`src/rtl/bus_wait_responder.sv`:
```
// Memory-mapped 64x32 store that stalls the initiator for WAIT_CYCLES cycles per access.
// Define BUS_WAIT_RESPONDER_STATS_EN to map a completed-access counter onto word 63.
module bus_wait_responder #(
  parameter logic [31:0] BASE_ADDR   = 32'h0000_4000,
  parameter int          WAIT_CYCLES = 2
) (
  input  logic        clk,
  input  logic        rst,
  input  logic [31:0] address,
  input  logic [31:0] write_data,
  input  logic        we,
  input  logic        re,
  output logic [31:0] read_data,
  output logic        mem_busy
);

  // state    | meaning
  // S_IDLE   | waiting for a hit; a miss with a request clears read_data
  // S_WAIT   | counting down busy cycles; dropping re/we aborts
  // S_ACCESS | busy released; a latched write commits at the end of this cycle
  typedef enum logic [1:0] {S_IDLE, S_WAIT, S_ACCESS} state_t;

  localparam logic [3:0] LOAD = 4'(WAIT_CYCLES - 1);

  state_t      state;
  logic [3:0]  count;
  logic [5:0]  idx_q;
  logic [31:0] wdata_q;
  logic        wr_q;
  logic [31:0] mem [64];

  logic        req;
  logic        hit;
  logic [5:0]  rd_idx;
  logic [31:0] rd_word;
  logic        unused_addr;

  assign req         = re | we;
  assign hit         = (address[31:8] == BASE_ADDR[31:8]) & req;
  assign mem_busy    = ~rst & (((state == S_IDLE) & hit) | (state == S_WAIT));
  assign unused_addr = ^address[1:0];

`ifdef BUS_WAIT_RESPONDER_STATS_EN
  logic [15:0] stat_count;

  // A write to word 63 clears instead of counting itself.
  always_ff @(posedge clk or posedge rst) begin
    if (rst) begin
      stat_count <= '0;
    end else if (state == S_ACCESS) begin
      if (wr_q && idx_q == 6'd63)
        stat_count <= '0;
      else if (stat_count != 16'hFFFF)
        stat_count <= stat_count + 16'd1;
    end
  end
`endif

  // With WAIT_CYCLES=1 the read is taken straight from IDLE, so use the live index there.
  always_comb begin
    rd_idx  = (state == S_IDLE) ? address[7:2] : idx_q;
    rd_word = mem[rd_idx];
`ifdef BUS_WAIT_RESPONDER_STATS_EN
    if (rd_idx == 6'd63)
      rd_word = {16'h0000, stat_count};
`endif
  end

  always_ff @(posedge clk) begin
    if (!rst && state == S_ACCESS && wr_q)
      mem[idx_q] <= wdata_q;
  end

  always_ff @(posedge clk or posedge rst) begin
    if (rst) begin
      state     <= S_IDLE;
      count     <= '0;
      idx_q     <= '0;
      wdata_q   <= '0;
      wr_q      <= 1'b0;
      read_data <= '0;
    end else begin
      case (state)
        S_IDLE: begin
          if (hit) begin
            idx_q   <= address[7:2];
            wdata_q <= write_data;
            wr_q    <= we;
            count   <= LOAD;
            if (LOAD == 4'd0) begin
              state <= S_ACCESS;
              if (!we)
                read_data <= rd_word;
            end else begin
              state <= S_WAIT;
            end
          end else if (req) begin
            read_data <= '0;
          end
        end
        S_WAIT: begin
          if (!req) begin
            state <= S_IDLE;
            count <= '0;
          end else if (count <= 4'd1) begin
            count <= '0;
            state <= S_ACCESS;
            if (!wr_q)
              read_data <= rd_word;
          end else begin
            count <= count - 4'd1;
          end
        end
        S_ACCESS: state <= S_IDLE;
        default:  state <= S_IDLE;
      endcase
    end
  end

endmodule

```
`config.mk`:
```
export PLATFORM = asap7
export DESIGN_NAME = bus_wait_responder
export DESIGN_NICKNAME = d
export VERILOG_FILES = /design/src/rtl/bus_wait_responder.sv
export SDC_FILE = /design/constraint.sdc
export NUM_CORES = 2
export LEC_CHECK = 0
export ABC_CLOCK_PERIOD_IN_PS = 827
export BUFFER_PORTS_ARGS = -buffer_cell BUFx2_ASAP7_75t_R
export CORE_ASPECT_RATIO = 1.25
export CORE_MARGIN = 0.75
export CORE_UTILIZATION = 50
export CORNER = TC
export DETAILED_ROUTE_END_ITERATION = 10
export PLACE_DENSITY = 0.68
export SYNTH_ARGS = -nofsm -noshare
export SYNTH_HDL_FRONTEND = slang
export SYNTH_SLANG_ARGS = --single-unit
```
`constraint.sdc`:
```
# times in ps, capacitances in fF
create_clock -name clk -period 827 [get_ports clk]
set_clock_uncertainty 15 [all_clocks]
set_input_delay 82.7 -clock clk [delete_from_list [all_inputs] [get_ports clk]]
set_output_delay 82.7 -clock clk [all_outputs]
set_load 0.5 [all_outputs]
```
* Word level (Yosys, flattened, before mapping)
Memories as Yosys holds them, arrays and structs flattened.
Cells that the tools add are included.
** Word-level totals
- Register bits :: 77
- Latch bits :: 0
- RAM bits :: 2048
- ROM bits :: 0
- Bits of input ports :: 68
- Output and inout port bits :: 33
- Word-level logic and storage cells :: 51
- Memories :: 1
** Operators by class
- Add/subtract/negate cells :: 1
- Multiply operators :: 0
- Div/mod/pow operators :: 0
- $lt $le $gt $ge :: 1
- Equality and inequality tests :: 10
- Shifts and indexed selects :: 0
- Mux-type cells :: 17
- Bitwise operators :: 6
- Reduce and logical (&&, ||, !) cells :: 9
** Memory list
- mem :: words 64, width 32, rd ports 1, clocked after Yosys merged registers in 0, write ports 1, line 30 : logic [31:0] mem [64];
** Operator list (number)
- $mux W32 :: 5
- $pmux W32 S2 :: 1
- $eq A24 B7 Y1 const B :: 1
- $mux W4 :: 3
- $ne A2 B2 Y1 const B :: 5
- $pmux W4 S2 :: 1
- $mux W2 :: 3
- $mux W6 :: 1
- $reduce_and A2 Y1 :: 3
- $reduce_and A6 Y1 :: 1
- $le A4 B1 Y1 const B :: 1
- $pmux W2 S2 :: 1
- $sub A4 B1 Y4 const B :: 1
- $and A1 B1 Y1 :: 3
- $ne A3 B2 Y1 const B :: 1
- $eq A2 B1 Y1 const B :: 1
- $eq A2 B2 Y1 const B :: 1
- $logic_and A1 B1 Y1 :: 2
- $logic_not A2 Y1 :: 1
- $mux W1 :: 2
- $ne A2 B1 Y1 const B :: 1
- $or A1 B1 Y1 :: 2
- $reduce_bool A2 Y1 :: 1
- $logic_not A1 Y1 :: 1
- $not A1 Y1 :: 1

* Depth between registers and ports, before layout
An unclocked memory read counts as a cell.
- Word-level depth :: 7
- Depth in mapped cells :: 14
- Gate-level depth less buffers :: 8

* Least setup slack after synthesis
Ideal clock, no wire load.
- Path type :: input to register
- Start :: in rst
- End :: mem mem[20][0]
- Library setup time :: 21.2 ps
- Arrival :: 579.5 ps
- Required time :: 790.8 ps
- Slack :: 211.3 ps
- Stages :: 9
- Path buffers :: 3
- Cells stage by stage :: INVx1 -> AND4x1 -> AND2x2 -> AND3x1 -> BUFx2 -> BUFx2 -> NAND2x1 -> BUFx2 -> AOI21x1
** On the way
- Cells in the longest elaborated chain, start to end :: 5
** Ends and longest elaborated chain
- start, declared :: line 8 : input logic rst,
- $logic_not A1 Y1 (no line)
- $logic_and A1 B1 Y1 (2 in a row) :: line 70 : if (!rst && state == S_ACCESS && wr_q)
- $mux W1 :: line 70
- $mux W1 (not written as such) :: line 71 : mem[idx_q] <= wdata_q;
- end, declared :: line 30
Every way passes these cells.

* Final worst setup path
- Start :: reg state[1]
- End :: reg read_data[21]
** On the way
- Cells in the longest elaborated chain, start to end :: 7
- Elaborated cells between the ends (all ways) :: 15
- Classes of those cells :: 6 x eq/ne; 5 x mux; 3 x reduce/logical; 1 x memory
** Ends and longest elaborated chain
- start, declared :: line 25 : state_t state;
- start signal, assigned :: line 76 : state <= S_IDLE;
- start signal, assigned :: line 91 : state <= S_ACCESS;
- start signal, assigned :: line 95 : state <= S_WAIT;
- $logic_not A2 Y1 :: line 61, 83
- $mux W6 :: line 61 : rd_idx = (state == S_IDLE) ? address[7:2] : idx_q;
- $mem_v2 Z64 W32
- $mux W32 :: line 108 : if (!wr_q)
- $mux W32 :: line 105 : end else if (count <= 4'd1) begin
- $mux W32 :: line 102 : if (!req) begin
- $pmux W32 S2 :: line 83 : case (state)
- end signal, assigned :: line 93 : read_data <= rd_word;
- end signal, assigned :: line 109 : read_data <= rd_word;
- end, declared :: line 13 : output logic [31:0] read_data,
Several ways; a longest one is shown, not always the timed one. The select of a mux whose other input is x is not followed.
A chain may end at the register's enable or synchronous reset.

==> metrics.csv <==
metric;value;unit
hold_class;input port to asynchronous set/reset pin;
slowest_stage;NAND2x2;
tightest_slew;328;ps
drv_slew;12;
diodes;0;
p_seq_frac;0.495;
hold_viol;0;
maxCapViolations;0;
cts.sinks;2125;
power_frac_clock;0.457;
synth_cells;10802;
min_period;714;ps
ant_nets;0;
cts_tree;built;
hpwl;24700;µm
timing.final.crit_share;0.864;
crit_chain;NAND2x2, OR2x2, NAND2x2, BUFx10, AOI211x1, OR5x1, OA21x2, AND4x1, OR3x1;
clockRootBuffer;BUFx16f;
async_reset_ff_frac;0.0362;
max-vdd-ir-drop;3.38;mV
num_rows;223;
critPathKind;register to register;
fmax;1400;MHz
crit_path_max_fanout;77;
total_leakage_power;1.47;µW
r2r_start;state[1];
m4_usage;0.0423;
synth-seq-cells;2125;
worstSetupStartpointType;register;
die_y;62.0;µm
clockBufferDepth;3;
slowest_delay;101;ps
p_switching;1320;µW
clkSlewWorstSetupHoldPaths;18;ps
grt_overflow;0;
grt_util_m3;0.344;
final_core_util;0.516;
port_buffers;98;
syn_area_per_cell;0.136;µm²
synth_top_area_share;0.408;
drt_iter0_markers;2840;
pin_count;101;
grt-busiest-layer;M2;
drive_gt1_frac;0.115;
ys_warn_count;1;
numCtsBuffers;111;
status;finished with violations;
synth_seq_area_share;0.428;
grt_usage;0.160;
initial_core_util;0.503;
fin_nets;10246;
wirelength;42900;µm
grt_max_degree;200;
critical_path.top_delay_family;simple AND/OR/NAND/NOR gates;
grt_pass1_vias;94186;
rr_worst_depth;9;
synthFlopType;DFFHQNx1;
viasPerCell;10.0;
arrival;798;ps
ff2ff_setup_slack;113;ps
ys_top_cells_by_area;DFFHQNx1 (41%), AOI21x1 (16%), AND3x1 (16%);
hold_ws;16.5;ps
synth_top_cell_by_area;DFFHQNx1;
crit_buf_inv;1;
finalWeightedCongestion;0.585;
yosysUniqueCellTypes;40;
rsz0062_at_grt;false;
violations;max-slew violations;
cts_setup_buffers;0;
wl_per_cell;3.96;µm
netlist_area;1470;µm²
grt_first_pass_wirelength;60700;µm
h-tree-depth;3;
cp_data_required_time;911;ps
final.setup.tns;0;ps
grt_use_m2;0.355;
pwr-share-comb;0.048;
cp_common_cell;NAND2x2;
die_w;49.9;µm
p_int;4750;µW
cp-end-kind;register;
drc;0;
switching_share;0.218;
r2r-end;read_data[21];
syn_to_final_growth;2.52;%
powerDensity;4040;nW/µm²
pre_cts_slack;143;ps
finalSetupViolCount;0;
dr.pass1.iters;6;
core_area;2910;µm²
nFillCells;13873;
worst_slack;113;ps
dieArea;3100;µm²
max-slew-margin-rel;-0.0260;
route.vias.total;108683;
totalPowerFinal;6070;µW
clock_latency;116;ps
[worst reg2reg max path: stages, from the launching register on]
cell	delay [ps]
DFFASRHQNx1	86
NAND2x2	47
OR2x2	95
NAND2x2	101
BUFx10	78
AOI211x1	121
OR5x1	55
OA21x2	27
AND4x1	36
OR3x1	37
[Yosys cell counts (all sizes together) (36+ instances only)]
library cell,count
AO33,36
NAND2,492
INV,184
OR3,313
AOI211,137
BUF,1348
NOR2,40
OA21,162
OAI22,195
AOI21,1990
OA211,143
OR4,76
AO32,70
DFFASRHQN,77
OAI21,188
DFFHQN,2048
AO21,514
AND3,2624
[state kept, by name, indices dropped and copies added (netlist names)]
signal / cells
mem: 2048
wdata_q: 32
idx_q: 6
state: 2
count: 4
wr_q: 1
read_data: 32
[cell usage in the layout (no fill, tap or decap), drive strengths merged, types with 2 or more instances in the layout]
cell       synthesis  routed
BUF             1348     700
INV              184     228
AND3            2624    2624
CKINVDC            0       2
AOI22              2       2
AO22               4       4
OR3              313     313
OAI22            195     195
NAND2            492     492
TIEHI              1      77
AOI21           1990    1990
AO222             29      29
OR4               76      76
OAI21            188     188
OR5               35      35
AOI211           137     137
NOR2              40      40
AO21             514     514
OA33               4       4
DFFHQN          2048    2048
OR2                8       8
AO221              8       8
AO33              36      36
OA21             162     162
AND4              31      31
AO32              70      70
OA222             21      21
DFFASRHQN         77      77
AND2              19      19
OA211            143     143
[cell families after synthesis]
| family | Yosys count | synth area share |
|---|---|---|
| DFF | 2125 | 0.428 |
| xor gates and xnor gates | 1 | 0.000109 |
| AOI/OAI and AO/OA | 3504 | 0.280 |
| buffers and inverters | 1532 | 0.0734 |
| other | 1 | 0.0000299 |
| and+or+nand+nor | 3639 | 0.219 |
[worst max-delay path by stage]
stage                         from            end  slack [ps]  cells after the start
after global placement    state[1]   read_data[2]         151                      9
after CTS                 state[1]   read_data[2]         125                      9
after global routing      state[1]   read_data[2]         109                      9
final                     state[1]  read_data[21]         113                      9
after floorplan                rst     mem[20][0]         211                      9
after detailed placement  state[1]   read_data[2]         143                      9
[power by group through the flow]
stage                     sequential [µW]  combinational (µW)  clock (µW)
after CTS                            3010                 288        2760
final                                3000                 294        2770
after detailed placement             3110                 279           0
after global routing                 3000                 301        2850
after global placement               3110                 279           0
after floorplan                      3110                 218           0
[through the flow]
stage / area (µm²) / cells
global placement: 1430 / 10484
finish: 1500 / 10834
CTS: 1500 / 10833
floorplan: 1470 / 10878
detailed placement: 1430 / 10484
global route: 1500 / 10834
[layer usage]
metal  routed length, µm  up-vias
M1                     -    37313
M2                 13600    61353
M3                 21800     9177
M4                  5940      800
M5                  1470       38
M6                    59        2
M7                     0        -
[cell type report]
type	count	area, µm²	area share
clock inverter	46	4.65	0.00310
tap	558	16.3	0.0108
clock buffer	165	59.6	0.0397
inverter	184	8.18	0.00545
sequential	2125	626	0.417
tie	77	3.37	0.00224
timing repair buffer	535	52.3	0.0349
multi-input combinational	7144	731	0.487
[what timing repair did]
| action | 4_1_cts | 5_1_grt |
|---|---|---|
| hold endpoints to repair | 109 | 0 |
| hold buffers | 138 | 0 |
| gates resized for setup | 0 | 0 |
Power figures use the tool's default switching activity.
